`src/rtl/schedule_sequencer_if.sv`:
```
// Table-write channel between the schedule programming logic (master) and schedule_sequencer (slave).
// The master holds wr_en high with stable fields until it sees the one-cycle wr_ack pulse.
interface schedule_sequencer_if #(
  parameter int g_temp_width = 7
);
  logic                    wr_en;
  logic [2:0]              wr_idx;
  logic                    wr_valid;
  logic [6:0]              wr_days;
  logic [4:0]              wr_hour;
  logic [5:0]              wr_min;
  logic [g_temp_width-1:0] wr_temp;
  logic                    wr_ack;

  modport master (
    output wr_en, wr_idx, wr_valid, wr_days, wr_hour, wr_min, wr_temp,
    input  wr_ack
  );

  modport slave (
    input  wr_en, wr_idx, wr_valid, wr_days, wr_hour, wr_min, wr_temp,
    output wr_ack
  );
endinterface

```
`src/rtl/schedule_sequencer.sv`:
```
// Weekly setpoint scheduler: rescans a small event table on every minute change and drives the active setpoint.
// Define SCHED_HOLD_EN to add the i_hold_n / o_hold ports that freeze setpoint updates.
module schedule_sequencer #(
  parameter int g_num_entries  = 4,
  parameter int g_temp_width   = 7,
  parameter int g_default_temp = 70
) (
  input  logic                    i_clk,
  input  logic                    i_reset_n,
  input  logic [6:0]              i_day,
  input  logic [4:0]              i_hour,
  input  logic [5:0]              i_minute,
  input  logic                    i_set_time_n,
`ifdef SCHED_HOLD_EN
  input  logic                    i_hold_n,
  output logic                    o_hold,
`endif
  schedule_sequencer_if.slave     wr,
  output logic [g_temp_width-1:0] o_setpoint,
  output logic [2:0]              o_active_idx,
  output logic                    o_sched_valid,
  output logic                    o_change,
  output logic                    o_busy
);

  localparam logic [g_temp_width-1:0] DEFAULT_TEMP = g_temp_width'(g_default_temp);
  localparam logic [2:0]              LAST_IDX     = 3'(g_num_entries - 1);

  typedef enum logic [1:0] {IDLE, SNAP, SCAN, UPDATE} state_t;

  state_t                  state;
  logic                    tbl_valid [g_num_entries];
  logic [6:0]              tbl_days  [g_num_entries];
  logic [4:0]              tbl_hour  [g_num_entries];
  logic [5:0]              tbl_min   [g_num_entries];
  logic [g_temp_width-1:0] tbl_temp  [g_num_entries];

  logic [5:0] min_dly;
  logic       set_dly;
  logic       pending;
  logic [6:0] snap_day;
  logic [4:0] snap_hour;
  logic [5:0] snap_min;
  logic [2:0] scan_idx;
  logic       hit_found;
  logic [2:0] hit_idx;
  logic       cur_hit;
  logic       trig;
  logic       hold_ok;
  logic       hold_trig;

`ifdef SCHED_HOLD_EN
  assign hold_ok   = i_hold_n;
  assign hold_trig = i_hold_n && o_hold;
`else
  assign hold_ok   = 1'b1;
  assign hold_trig = 1'b0;
`endif

  // Minute ticks count only outside set mode; leaving set mode or releasing hold forces a rescan.
  assign trig = (i_set_time_n && (i_minute != min_dly)) ||
                (i_set_time_n && !set_dly) ||
                hold_trig;

  always_comb begin
    cur_hit = 1'b0;
    for (int k = 0; k < g_num_entries; k++) begin
      if (scan_idx == 3'(k)) begin
        cur_hit = tbl_valid[k] &&
                  ((tbl_days[k] & snap_day) != 7'd0) &&
                  (tbl_hour[k] == snap_hour) &&
                  (tbl_min[k] == snap_min);
      end
    end
  end

  always_ff @(posedge i_clk or negedge i_reset_n) begin
    if (!i_reset_n) begin
      state         <= IDLE;
      for (int k = 0; k < g_num_entries; k++) begin
        tbl_valid[k] <= 1'b0;
        tbl_days[k]  <= 7'd0;
        tbl_hour[k]  <= 5'd0;
        tbl_min[k]   <= 6'd0;
        tbl_temp[k]  <= '0;
      end
      min_dly       <= 6'd0;
      set_dly       <= 1'b1;
      pending       <= 1'b0;
      snap_day      <= 7'd0;
      snap_hour     <= 5'd0;
      snap_min      <= 6'd0;
      scan_idx      <= 3'd0;
      hit_found     <= 1'b0;
      hit_idx       <= 3'd0;
      wr.wr_ack     <= 1'b0;
      o_setpoint    <= DEFAULT_TEMP;
      o_active_idx  <= 3'd0;
      o_sched_valid <= 1'b0;
      o_change      <= 1'b0;
      o_busy        <= 1'b0;
`ifdef SCHED_HOLD_EN
      o_hold        <= 1'b0;
`endif
    end else begin
      min_dly   <= i_minute;
      set_dly   <= i_set_time_n;
      o_change  <= 1'b0;
      wr.wr_ack <= 1'b0;
`ifdef SCHED_HOLD_EN
      o_hold    <= ~i_hold_n;
`endif
      if (trig && (state != IDLE)) begin
        pending <= 1'b1;
      end

      case (state)
        IDLE: begin
          // The ack gate stops a still-held wr_en from being taken twice.
          if (wr.wr_en && !wr.wr_ack) begin
            for (int k = 0; k < g_num_entries; k++) begin
              if (wr.wr_idx == 3'(k)) begin
                tbl_valid[k] <= wr.wr_valid;
                tbl_days[k]  <= wr.wr_days;
                tbl_hour[k]  <= wr.wr_hour;
                tbl_min[k]   <= wr.wr_min;
                tbl_temp[k]  <= wr.wr_temp;
              end
            end
            wr.wr_ack <= 1'b1;
            pending   <= 1'b1;
          end else if (trig || pending) begin
            pending <= 1'b0;
            o_busy  <= 1'b1;
            state   <= SNAP;
          end
        end
        SNAP: begin
          snap_day  <= i_day;
          snap_hour <= i_hour;
          snap_min  <= i_minute;
          scan_idx  <= 3'd0;
          hit_found <= 1'b0;
          state     <= SCAN;
        end
        SCAN: begin
          // Later hits overwrite earlier ones so the highest index wins.
          if (cur_hit) begin
            hit_found <= 1'b1;
            hit_idx   <= scan_idx;
          end
          if (scan_idx == LAST_IDX) begin
            state <= UPDATE;
          end else begin
            scan_idx <= scan_idx + 3'd1;
          end
        end
        UPDATE: begin
          if (hit_found && hold_ok) begin
            o_setpoint    <= tbl_temp[hit_idx[$clog2(g_num_entries > 1 ? g_num_entries : 2)-1:0]];
            o_active_idx  <= hit_idx;
            o_sched_valid <= 1'b1;
            o_change      <= 1'b1;
          end
          o_busy <= 1'b0;
          state  <= IDLE;
        end
        default: begin
          o_busy <= 1'b0;
          state  <= IDLE;
        end
      endcase
    end
  end

endmodule

```
`src/flat_wrapper.sv`:
```
// flat-port wrapper written by rule: the top's interface ports become plain ports
module schedule_sequencer_flat 
#(
  parameter int g_num_entries  = 4,
  parameter int g_temp_width   = 7,
  parameter int g_default_temp = 70
)
  (i_clk, i_reset_n, i_day, i_hour, i_minute, i_set_time_n, o_setpoint, o_active_idx, o_sched_valid, o_change, o_busy, wr_wr_en, wr_wr_idx, wr_wr_valid, wr_wr_days, wr_wr_hour, wr_wr_min, wr_wr_temp, wr_wr_ack);
  schedule_sequencer_if #(.g_temp_width(g_temp_width)) wr_i ();
  input  logic i_clk;
  input  logic i_reset_n;
  input  logic [6:0] i_day;
  input  logic [4:0] i_hour;
  input  logic [5:0] i_minute;
  input  logic i_set_time_n;
  output logic [g_temp_width-1:0] o_setpoint;
  output logic [2:0] o_active_idx;
  output logic o_sched_valid;
  output logic o_change;
  output logic o_busy;
  input wire logic [$bits(wr_i.wr_en)-1:0] wr_wr_en;
  input wire logic [$bits(wr_i.wr_idx)-1:0] wr_wr_idx;
  input wire logic [$bits(wr_i.wr_valid)-1:0] wr_wr_valid;
  input wire logic [$bits(wr_i.wr_days)-1:0] wr_wr_days;
  input wire logic [$bits(wr_i.wr_hour)-1:0] wr_wr_hour;
  input wire logic [$bits(wr_i.wr_min)-1:0] wr_wr_min;
  input wire logic [$bits(wr_i.wr_temp)-1:0] wr_wr_temp;
  output wire logic [$bits(wr_i.wr_ack)-1:0] wr_wr_ack;
  assign wr_i.wr_en = wr_wr_en;
  assign wr_i.wr_idx = wr_wr_idx;
  assign wr_i.wr_valid = wr_wr_valid;
  assign wr_i.wr_days = wr_wr_days;
  assign wr_i.wr_hour = wr_wr_hour;
  assign wr_i.wr_min = wr_wr_min;
  assign wr_i.wr_temp = wr_wr_temp;
  assign wr_wr_ack = wr_i.wr_ack;
  schedule_sequencer #(.g_num_entries(g_num_entries), .g_temp_width(g_temp_width), .g_default_temp(g_default_temp)) u_core (.i_clk(i_clk), .i_reset_n(i_reset_n), .i_day(i_day), .i_hour(i_hour), .i_minute(i_minute), .i_set_time_n(i_set_time_n), .wr(wr_i), .o_setpoint(o_setpoint), .o_active_idx(o_active_idx), .o_sched_valid(o_sched_valid), .o_change(o_change), .o_busy(o_busy));
endmodule
```
`config.mk`:
```
export PLATFORM = asap7
export DESIGN_NAME = schedule_sequencer_flat
export DESIGN_NICKNAME = d
export VERILOG_FILES = /design/src/rtl/schedule_sequencer_if.sv /design/src/rtl/schedule_sequencer.sv /design/src/flat_wrapper.sv
export SDC_FILE = /design/constraint.sdc
export NUM_CORES = 1
export LEC_CHECK = 0
export BUFFER_PORTS_ARGS = -buffer_cell BUFx2_ASAP7_75t_R
export CORE_MARGIN = 2.5
export CORE_UTILIZATION = 49
export CORNER = TC
export DETAILED_ROUTE_END_ITERATION = 6
export GPL_TIMING_DRIVEN = 0
export PLACE_DENSITY = 0.79
export SLEW_MARGIN = 15
export SYNTH_ARGS = -nofsm -noshare
export SYNTH_HDL_FRONTEND = slang
export SYNTH_SLANG_ARGS = --single-unit
```
`constraint.sdc`:
```
# times in ps, capacitances in fF
create_clock -name i_clk -period 810 [get_ports i_clk]
set_input_delay 162 -clock i_clk [delete_from_list [all_inputs] [get_ports i_clk]]
set_output_delay 162 -clock i_clk [all_outputs]
set_load 2 [all_outputs]
```
* Word level (Yosys, flattened, before mapping)
Index checks and enable logic that the tools add are counted.
Storage, ports and cells: register bits 153, bits of input ports 51, output and inout port bits 14, word-level logic and storage cells 132
Operators by class: $add $sub $neg 1, $lt $le $gt $ge 1, equal/unequal tests 23, mux-type cells 26, bitwise operators 5, reductions and logical operators 40
Operators with widths (count):
- $and 7x7->7 | 4
- $reduce_bool 7->1 | 4
- $eq 6x6->1 | 4
- $eq 5x5->1 | 4
- $reduce_and 3->1 | 6
- $logic_and 1x1->1 | 16
- $mux 1 | 15
- $bmux 7 s2 | 1
- $mux 7 | 2
- $eq 3x2->1 const B | 4
- $pmux 2 s4 | 1
- $reduce_and 2->1 | 4
- $eq 3x1->1 const B | 2
- $logic_not 3->1 | 2
- $mux 2 | 3
- $ne 2x1->1 const B | 3
- $ne 6x6->1 | 1
- $pmux 3 s2 | 1
- $reduce_bool 2->1 | 3
- $eq 2x2->1 const B | 2
- $ne 2x2->1 const B | 2
- $pmux 1 s2 | 2
- $add 3x1->3 const B | 1
- $ge 3x3->1 const B | 1
- other kinds (6) | 8

* Depth between registers and ports, before layout
Gate-level depths: netlist of run 1.
word-level depth 11, depth in mapped cells 8, depth with buffers taken out 6

* Worst setup path after synthesis of run 1
Ideal clock, no wire load.
kind input to register, from input wr_wr_en, to register u_core.tbl_temp[21] (netlist bit), library setup time 8.5 ps, data arrival time 338.3 ps, required time 801.5 ps, path slack 463.2 ps, cell stages on the path 7, path buffers 3, cells stage by stage AND4x1 BUFx3 AND4x1 BUFx3 BUFx3 NOR2x1 AO21x1
Between the ends: cells in the longest elaborated chain, start to end 2
RTL lines:
- start, declared | line flat_wrapper.sv:21 | input wire logic [$bits(wr_i.wr_en)-1:0] wr_wr_en;
- $logic_and 1x1->1 | line schedule_sequencer.sv:120 | if (wr.wr_en && !wr.wr_ack) begin
- $reduce_and 3->1 (no line)
- end signal, assigned by index | line schedule_sequencer.sv:127 | tbl_temp[k] <= wr.wr_temp;
- end, declared | line schedule_sequencer.sv:36 | logic [g_temp_width-1:0] tbl_temp [g_num_entries];
No other way between the ends. A chain may end at the register's enable or synchronous reset.

* Final worst setup path of run 1
from register u_core.o_active_idx[0], to output o_active_idx[0]
RTL lines:
- start, declared | line schedule_sequencer.sv:20 | output logic [2:0] o_active_idx,
- start signal, assigned | line schedule_sequencer.sv:161 | o_active_idx <= hit_idx;
- end, declared | line flat_wrapper.sv:17 | output logic [2:0] o_active_idx;
No word-level cell between the ends.

==> results of run 1 <==
-- metrics by stage --
stage               utilization, %  worst slack, ps  hold slack, ps  instance area, um2  power, mW
floorplan                        -              463            53.9                 115      0.877
global placement              56.8              272            56.4                 123      0.947
detailed placement            57.2              423            56.6                 123      0.955
CTS                           59.5              459            56.5                 128       1.15
global route                  59.5              451            58.4                 128       1.19
finish                        59.5              461            55.4                 128       1.15
-- state kept, by name, summed over array words and instances, names as in the netlist, 2 cells and up --
signal and cells:
u_core.tbl_days 28, u_core.tbl_temp 28, u_core.tbl_min 24, u_core.tbl_hour 20, u_core.o_setpoint 7, u_core.snap_day 7, u_core.min_dly 6, u_core.snap_min 6
u_core.snap_hour 5, u_core.tbl_valid 4, u_core.hit_idx 3, u_core.o_active_idx 3, u_core.scan_idx 3, u_core.state 2
-- where the power goes --
| part | internal [mW] | switching [mW] |
|---|---|---|
| registers | 0.383 | 0.0999 |
| clock network | 0.108 | 0.0886 |
| logic | 0.275 | 0.197 |
-- layer usage --
layer	routed length, um	track usage (%)	part of all wire [%]	vias up
M1	-	-	-	2599
M2	834	16.6	35	4015
M3	1130	14.1	47	522
M4	320	2.66	13	62
M5	102	2.81	4.3	2
M6	0	0	0	0
M7	0	0	0	-
-- worst register-to-register path, stage delays in order, from the launching register on --
cell         delay (ps)
DFFASRHQNx1          84
XOR2x2               40
OR5x1                56
OR3x1                32
OA33x2               48
NAND2x1              19
AO221x2              31
-- final cells by class --
class | instances | area share [%]
Multi-Input combinational cell | 437 | 34.9
Timing Repair Buffer | 66 | 4.26
Tap cell | 108 | 2.46
Sequential cell | 153 | 45.2
Buffer | 35 | 2.21
Inverter | 55 | 1.93
Clock buffer | 21 | 3.16
Tie cell | 153 | 5.22
Clock inverter | 9 | 0.614
-- cell families after synthesis --
family,count (synthesis),synth area share [%]
compound gates,184,17.3
xor+xnor,44,6.54
buf+inv,90,4.91
flops,153,53.6
other cells,1,0.0404
simple gates,209,17.6
-- layout by cell type (no fill, tap or decap), types with 12 or more instances in the layout --
cell type    synthesis  layout
AND3x1              12      12
AO21x1             126     126
BUFx10               0      19
BUFx2               20      84
BUFx3               14      14
DFFASRHQNx1        153     153
INVx1               54      54
NAND2x1             31      31
NOR2x1             115     115
OA211x2             18      18
OA21x2              14      14
OR3x1               18      18
TIEHIx1              1     153
XNOR2x2             16      16
XOR2x2              27      27
-- how the worst max path moves through the flow --
stage | end | start
floorplan | u_core.tbl_temp[21]$_DFFE_PN0P_ | wr_wr_en
global placement | u_core.o_setpoint[2]$_DFFE_PN1P_ | i_reset_n
detailed placement | u_core.tbl_temp[23]$_DFFE_PN0P_ | wr_wr_en
CTS | o_busy | u_core.o_busy$_DFFE_PN0P_
global route | o_busy | u_core.o_busy$_DFFE_PN0P_
finish | o_active_idx[0] | u_core.o_active_idx[0]$_DFFE_PN0P_
==> results.py, run 1 <==
metrics = {
    "layout": {
        "drive_gt1_share_pct": 25.5,
        "final_nets": 969,
        "regArea_um2": 58.0,
        "fin_cells": 1037,
        "multiInputGateArea_um2": 44.8,
        "area_growth_syn_to_layout_pct": 18.6,
        "diodes": 0,
        "fillers": 1144,
    },
    "placed_design": {
        "dpl.hpwl_mm": 1.76,
        "dpl.cell_count": 1007,
        "portBuffers": 64,
        "gp_congestion": 0.593,
    },
    "worst_setup_path": {
        "path_cells": "INVx1 -> BUFx2",
        "crit_fanout": 2,
        "cp.arrival_ps": 187,
        "required_ps": 648,
        "cp_slowest_cell": "DFFASRHQNx1",
        "rr_worst_depth": 6,
        "start_kind": "flop",
        "crit_cells": 2,
        "path_delay_family": "flip-flops",
        "cp.buffers_inverters": 2,
        "critical_path_class": "flop to primary output",
        "worstSetupEndpointType": "primary output",
        "r2r_start": "u_core.snap_hour[1]$_DFFE_PN0P_",
        "r2r_setup_slack_ps": 482,
        "reg2reg_to": "u_core.hit_found$_DFFE_PN0P_",
        "slowest_delay_ps": 66,
    },
    "min_path": {
        "min_path_cells": 1,
        "worstHoldEndpoint": "u_core.o_sched_valid$_DFFE_PN0P_",
        "hp-class": "flop to flop",
        "worstHoldStart": "u_core.o_sched_valid$_DFFE_PN0P_",
    },
    "global_routing": {
        "grt_use_total_pct": 7.35,
        "grt_overflow": 0,
        "grt_max_degree": 61,
        "grt_pass1_wl_mm": 3.62,
        "first_global_vias": 6533,
    },
    "clock_tree": {
        "postCtsHoldBufs": 0,
        "clk_path_buf_depth": 2,
        "clock_sinks": 153,
        "root_buffer": "BUFx4",
        "cts_resized": 0,
        "htree_num_levels": 4,
        "cts_tree": "done",
        "clk_transition_reported_paths_ps": 16,
        "cts_setup_buffers": 0,
        "clock_latency_ps": 86,
        "cts_made_buffers": 17,
    },
    "floorplanning": {
        "die_w_um": 19.9,
        "rows": 54,
        "start_util_pct": 50.1,
        "ios": 65,
        "die_h_um": 19.9,
        "fp.coreArea_um2": 216,
        "die_area_um2": 394,
    },
    "synth": {
        "synth_flop_cell": "DFFASRHQNx1",
        "synth_area_um2": 108,
        "seq_area_frac_synth_pct": 53.6,
        "synth.most_common_cell": "DFFASRHQNx1",
        "yosys-top-cells-count": "DFFASRHQNx1 (153), AO21x1 (126), NOR2x1 (115)",
        "netlist_top_cells_area": "DFFASRHQNx1 (54%), AO21x1 (10%), NOR2x1 (9.3%)",
        "synthCells": 681,
        "avgSynthCellArea_um2": 0.159,
        "yosys.cell_types.count": 41,
        "synth_async_sr_flop_share_pct": 100,
        "synth_top_area_share_pct": 53.6,
        "ys.warnings.count": 1,
        "yosys.area.top_type": "DFFASRHQNx1",
        "ys_ff_latch": 153,
    },
    "pwr": {
        "p_leak_nw": 79.7,
        "irDropWorstVdd_v": 0.00229,
        "power_density_nw_per_um2": 8980,
    },
    "sta": {
        "hold_viol_final": 0,
        "finalSetupTns_ps": 0,
        "max_freq_mhz": 2870,
        "tightestPinTransition_ps": 138,
        "drv_slew": 0,
        "min_period_over_period_pct": 43.1,
        "fin_crit_ps": 349,
        "skew_ps": 6.10,
        "rsz0062_at_grt": "no",
        "setup_viol": 0,
        "maxSlewHeadroom_pct": 56.9,
    },
    "routing": {
        "wl_per_cell_um": 2.30,
        "routed_wl_mm": 2.39,
        "vias": 7200,
        "first_pass_iters": 4,
        "drtIter0Drc": 255,
        "routed_via_density": 6.94,
        "ant_nets": 0,
        "drc": 0,
    },
    "flow_run": {
        "max_cap_violations": 0,
    },
    "status": {
        "status": "finished, final reports clean",
    },
}
No activity file was read; power rests on OpenSTA's default activity.
==> run 2: changes to the inputs <==
Settings changed: ABC_AREA set to 1, PLACE_DENSITY 0.79 to 0.81.
Clock period 810 ps to 310 ps, I/O delays scaled along.
==> run 2 against run 1 <==
  * Clock-buffer cell count shrank 2
  * Power grew to 2.7 times the previous value
  * Synthesized cell count grew 26%
  * Final area grew 17%
  * Non-clock buffer count grew 62
  * Final cell count grew 23%
  * Critical endpoint is now u_core.hit_idx[0]$_DFFE_PN0P_
==> results.py, run 2 <==
metrics = {
    "placed_design": {
        "dpl.hpwl_mm": 1.97,
        "dpl.cell_count": 1191,
        "placed_cell_area_um2": 140,
        "gp_congestion": 0.572,
        "portBuffers": 64,
        "pre_cts_ws_ps": 1.14,
    },
    "synth": {
        "synth_area_um2": 124,
        "yosys-top-cells-count": "DFFASRHQNx1 (153), NOR2x1 (138), NAND2x1 (123)",
        "avgSynthCellArea_um2": 0.145,
        "yosys.cell_types.count": 36,
        "synth.most_common_cell": "DFFASRHQNx1",
        "synthCells": 857,
        "synth_top_area_share_pct": 46.8,
        "synth_flop_cell": "DFFASRHQNx1",
        "ys.warnings.count": 1,
        "seq_area_frac_synth_pct": 46.8,
        "netlist_top_cells_area": "DFFASRHQNx1 (47%), NOR2x1 (9.7%), NAND2x1 (8.7%)",
        "yosys.area.top_type": "DFFASRHQNx1",
        "ys_ff_latch": 153,
        "synth_async_sr_flop_share_pct": 100,
    },
    "pwr": {
        "irDropWorstVdd_v": 0.00749,
        "p_leak_nw": 108,
        "power_mw": 3.06,
        "power_density_nw_per_um2": 20500,
    },
    "clock_tree": {
        "htree_num_levels": 4,
        "clock_latency_ps": 86,
        "cts_resized": 0,
        "clk_transition_reported_paths_ps": 18,
        "clock_sinks": 153,
        "clk_path_buf_depth": 2,
        "root_buffer": "BUFx4",
        "cts_made_buffers": 17,
        "cts_tree": "done",
    },
    "sta": {
        "worst_slack_ps": 7.60,
        "drv_slew": 0,
        "fin_crit_ps": 302,
        "hold_viol_final": 0,
        "min_period_over_period_pct": 97.5,
        "setup_viol": 0,
        "rsz0062_at_grt": "yes",
        "maxSlewHeadroom_pct": 59.8,
        "finalSetupTns_ps": 0,
        "tightestPinTransition_ps": 129,
        "max_freq_mhz": 3310,
        "skew_ps": 6.04,
    },
    "routing": {
        "wl_m2_um": 977,
        "wl_per_cell_um": 2.13,
        "drc": 0,
        "routed_via_density": 6.55,
        "drtIter0Drc": 197,
        "ant_nets": 0,
        "wl_m3_mm": 1.33,
        "routed_wl_mm": 2.70,
        "first_pass_iters": 4,
        "routed-wl-m4_um": 304,
        "vias": 8333,
    },
    "global_routing": {
        "grt_pass1_wl_mm": 4.16,
        "grt_max_degree": 59,
        "grt_overflow": 0,
        "first_global_vias": 7612,
        "grt_use_total_pct": 7.56,
    },
    "worst_setup_path": {
        "critical_path_class": "flop to flop",
        "start_kind": "flop",
        "required_ps": 375,
        "crit_fanout": 5,
        "worstSetupEndpointType": "flop",
        "cp.arrival_ps": 367,
    },
    "layout": {
        "largest_registers": "u_core.tbl_days: 28 flops, u_core.tbl_temp: 28 flops, u_core.tbl_min: 24 flops",
        "drive_gt1_share_pct": 30.4,
        "final_nets": 1194,
        "area_growth_syn_to_layout_pct": 20.6,
        "final_area_um2": 149,
        "fin_cells": 1272,
        "diodes": 0,
        "fillers": 1230,
        "mostFrequentLayoutCells": "DFFASRHQNx1 (153), TIEHIx1 (153), NOR2x1 (138)",
    },
    "floorplanning": {
        "die_w_um": 20.9,
        "rows": 58,
        "die_area_um2": 437,
        "fp.coreArea_um2": 248,
        "die_h_um": 20.9,
        "ios": 65,
        "start_util_pct": 50.0,
    },
    "status": {
        "status": "finished, final reports clean",
    },
    "min_path": {
        "hp-class": "primary input to async pin",
    },
    "flow_run": {
        "max_cap_violations": 0,
    },
}
[run 2: power by group]
part           switching (mW)  total, mW  internal, mW  leakage, nW
combinational           0.741       1.44         0.701         73.3
sequential              0.180       1.07         0.888         27.0
clock                   0.268      0.550         0.282         7.56
[run 2: per-stage QoR]
| stage | hold slack (ps) | util [%] |
|---|---|---|
| floorplan | 35.3 | - |
| global placement | 56.0 | 55.9 |
| detailed placement | 57.0 | 56.3 |
| CTS | 0.522 | 59.8 |
| global route | 0.0941 | 60.3 |
| finish | 2.99 | 60.3 |
[run 2: kinds of logic after synthesis]
logic type	count (synthesis)	synth area share, %
and+or+nand+nor	289	21.0
other	1	0.0353
DFF	153	46.8
xor gates and xnor gates	32	4.33
AOI/OAI and AO/OA	214	18.3
buffers and inverters	168	9.56
[run 2: critical path, cell delays in order, from the launching register on]
cell         delay (ps)
DFFASRHQNx1          74
INVx1                36
AND3x1               42
NOR2x1               28
INVx1                23
AOI21x1              13
AOI21x1              28
NAND2x1              20
NAND2x2              15
[run 2: routing by layer]
metal	track usage [%]	part of all wire, %	up-vias
M1	-	-	3070
M2	17.5	36	4649
M3	14.9	49	555
M4	2.08	11	57
M5	2.44	3.5	2
M6	0	0	0
M7	0	0	-
[run 2: path summary, 6_finish.rpt]
kind	from	endpoint	slack, ps	depth (start not counted)
max	u_core.scan_idx[0]$_DFFE_PN0P_	u_core.hit_idx[0]$_DFFE_PN0P_	8	8
min	i_reset_n	u_core.min_dly[5]$_DFF_PN0_	3	2
max reg2reg	u_core.scan_idx[0]$_DFFE_PN0P_	u_core.hit_idx[0]$_DFFE_PN0P_	8	8
min reg2reg	u_core.o_busy$_DFFE_PN0P_	u_core.o_busy$_DFFE_PN0P_	56	1
max in group asynchronous	i_reset_n	u_core.o_setpoint[2]$_DFFE_PN1P_	162	3
min in group i_clk	wr_wr_hour[1]	u_core.tbl_hour[16]$_DFFE_PN0P_	4	2
[run 2: what timing repair did]
item / CTS / global route
setup endpoints to repair: 2 / 2
setup buffers: 3 / 4
hold endpoints to repair: 75 / 26
hold buffers: 29 / 13
pin swaps: 0 / 3
[run 2: area by class of cell]
class	instances	area (um2)	share of cell area (%)
Tie cell	153	6.69	4.48
Multi-Input combinational cell	535	54.0	36.1
Inverter	120	5.38	3.60
Clock inverter	13	2.49	1.67
Timing Repair Buffer	115	9.26	6.19
Buffer	48	6.47	4.33
Clock buffer	19	3.78	2.53
Tap cell	116	3.38	2.26
Sequential cell	153	58.0	38.8
==> run 3: changes to the inputs <==
Settings changed: ABC_AREA 1 to not set, PLACE_DENSITY 0.81 to 0.82.
==> run 3 against run 2 <==
  * Die area decreased by 9.8%
  * Register-to-register slack got worse by 5 ps
  * Final area decreased by 11%
  * Critical path depth decreased by 1
  * First-iteration DRC count increased by 35%
  * Largest cell class unchanged
==> results.py, run 3 (synthesized netlist as in run 1, its figures left out) <==
metrics = {
    "floorplanning": {
        "die_area_um2": 394,
        "fp.coreArea_um2": 216,
        "ios": 65,
        "die_h_um": 19.9,
        "die_w_um": 19.9,
        "rows": 54,
        "start_util_pct": 50.1,
    },
    "worst_setup_path": {
        "worstSetupEndpointType": "flop",
        "slowest_delay_ps": 60,
        "critical_path_class": "flop to flop",
        "cp.arrival_ps": 372,
        "cp_slowest_cell": "DFFASRHQNx1",
        "rr_worst_depth": 7,
        "crit_fanout": 4,
        "start_kind": "flop",
        "path_cells": "BUFx6f -> XOR2x1 -> OR5x1 -> OR3x1 -> OA33x2 -> NAND2x1 -> AO221x2",
        "required_ps": 375,
    },
    "routing": {
        "first_pass_iters": 4,
        "vias": 7555,
        "drc": 0,
        "routed_wl_mm": 2.41,
        "drtIter0Drc": 265,
        "ant_nets": 0,
        "wl_per_cell_um": 2.20,
        "routed_via_density": 6.89,
    },
    "sta": {
        "maxSlewHeadroom_pct": 68.3,
        "setup_viol": 0,
        "finalSetupTns_ps": 0,
        "fin_crit_ps": 308,
        "worst_slack_ps": 2.46,
        "min_period_over_period_pct": 99.2,
        "skew_ps": 5.69,
        "rsz0062_at_grt": "yes",
        "drv_slew": 0,
        "hold_viol_final": 0,
        "max_freq_mhz": 3250,
        "holdWs_ps": 2.97,
        "tightestPinTransition_ps": 102,
    },
    "layout": {
        "diodes": 0,
        "drive_gt1_share_pct": 30.2,
        "area_growth_syn_to_layout_pct": 23.1,
        "final_util_pct": 61.7,
        "final_nets": 1027,
        "largest_registers": "u_core.tbl_days: 28 flops, u_core.tbl_temp: 28 flops, u_core.tbl_min: 24 flops",
        "mostFrequentLayoutCells": "DFFASRHQNx1 (153), TIEHIx1 (153), BUFx2 (132)",
    },
    "clock_tree": {
        "clock_latency_ps": 86,
        "cts_tree": "done",
        "clk_path_buf_depth": 2,
        "cts_made_buffers": 17,
        "clk_transition_reported_paths_ps": 16,
        "htree_num_levels": 4,
        "root_buffer": "BUFx4",
        "clock_sinks": 153,
    },
    "placed_design": {
        "portBuffers": 64,
        "pre_cts_ws_ps": -12.4,
        "gp_congestion": 0.589,
        "dpl.hpwl_mm": 1.75,
    },
    "pwr": {
        "p_leak_nw": 85.1,
        "power_density_nw_per_um2": 23100,
        "irDropWorstVdd_v": 0.00618,
        "power_mw": 3.07,
    },
    "flow_run": {
        "max_cap_violations": 0,
    },
    "global_routing": {
        "first_global_vias": 6862,
        "grt_pass1_wl_mm": 3.69,
        "grt_use_total_pct": 7.45,
        "grt_max_degree": 63,
        "grt_overflow": 0,
    },
    "min_path": {
        "hp-class": "primary input to flop",
        "min_path_cells": 2,
    },
    "status": {
        "status": "finished, final reports clean",
    },
}
==> run 3: path summary, 6_finish.rpt <==
check | from | end | slack [ps]
worst max-delay path | u_core.snap_min[3]$_DFFE_PN0P_ | u_core.hit_found$_DFFE_PN0P_ | 2
worst min-delay path | wr_wr_min[1] | u_core.tbl_min[13]$_DFFE_PN0P_ | 3
worst max register to register | u_core.snap_min[3]$_DFFE_PN0P_ | u_core.hit_found$_DFFE_PN0P_ | 2
worst min register to register | u_core.o_sched_valid$_DFFE_PN0P_ | u_core.o_sched_valid$_DFFE_PN0P_ | 56
max in group asynchronous | i_reset_n | u_core.tbl_days[22]$_DFFE_PN0P_ | 186
min in group asynchronous | i_reset_n | u_core.pending$_DFF_PN0_ | 17
==> run 3: final cells by class <==
cell class | count | area [um2]
tap | 108 | 3.15
fill | 1074 | 82.5
buffer | 35 | 2.83
sequential | 153 | 58.0
multi-input combinational | 437 | 44.8
clock buffer | 24 | 4.40
clock inverter | 8 | 0.700
timing repair buffer | 124 | 10.1
tie | 153 | 6.69
inverter | 55 | 2.49
==> run 3: layer usage <==
layer	wire length, um	track usage, %	up-vias	share of wire, %
M6	0	0	0	0
M5	74	2.21	0	3.1
M3	1170	14.7	611	49
M4	353	2.62	49	15
M1	-	-	2717	-
M7	0	0	-	0
M2	814	17.0	4178	34
==> run 3: metrics by stage <==
step	instance area, um2	instances
floorplan	115	833
global placement	123	1005
detailed placement	124	1007
CTS	131	1069
global route	133	1097
finish	133	1097
==> run 3: critical path: cells and delay by family (launching register included) <==
family                 cells  cell delay (ps)
AND/OR/NAND/NOR            3              101
AO/OA/AOI/OAI              2               77
flip-flops                 1               60
buffers and inverters      1               24
XOR/XNOR                   1               24
==> run 3: power by group <==
| part | total (mW) | internal (mW) | switching (mW) |
|---|---|---|---|
| clock network | 0.531 | 0.301 | 0.230 |
| logic | 1.29 | 0.754 | 0.538 |
| registers | 1.25 | 1.00 | 0.250 |
==> run 3: repair_timing <==
action,in CTS,in global routing
hold buffers,25,21
hold endpoints to repair,51,53
pin swaps,1,2
setup buffers,5,7
gates cloned,0,0
endpoints found under the setup margin,2,3
resized for setup,0,2
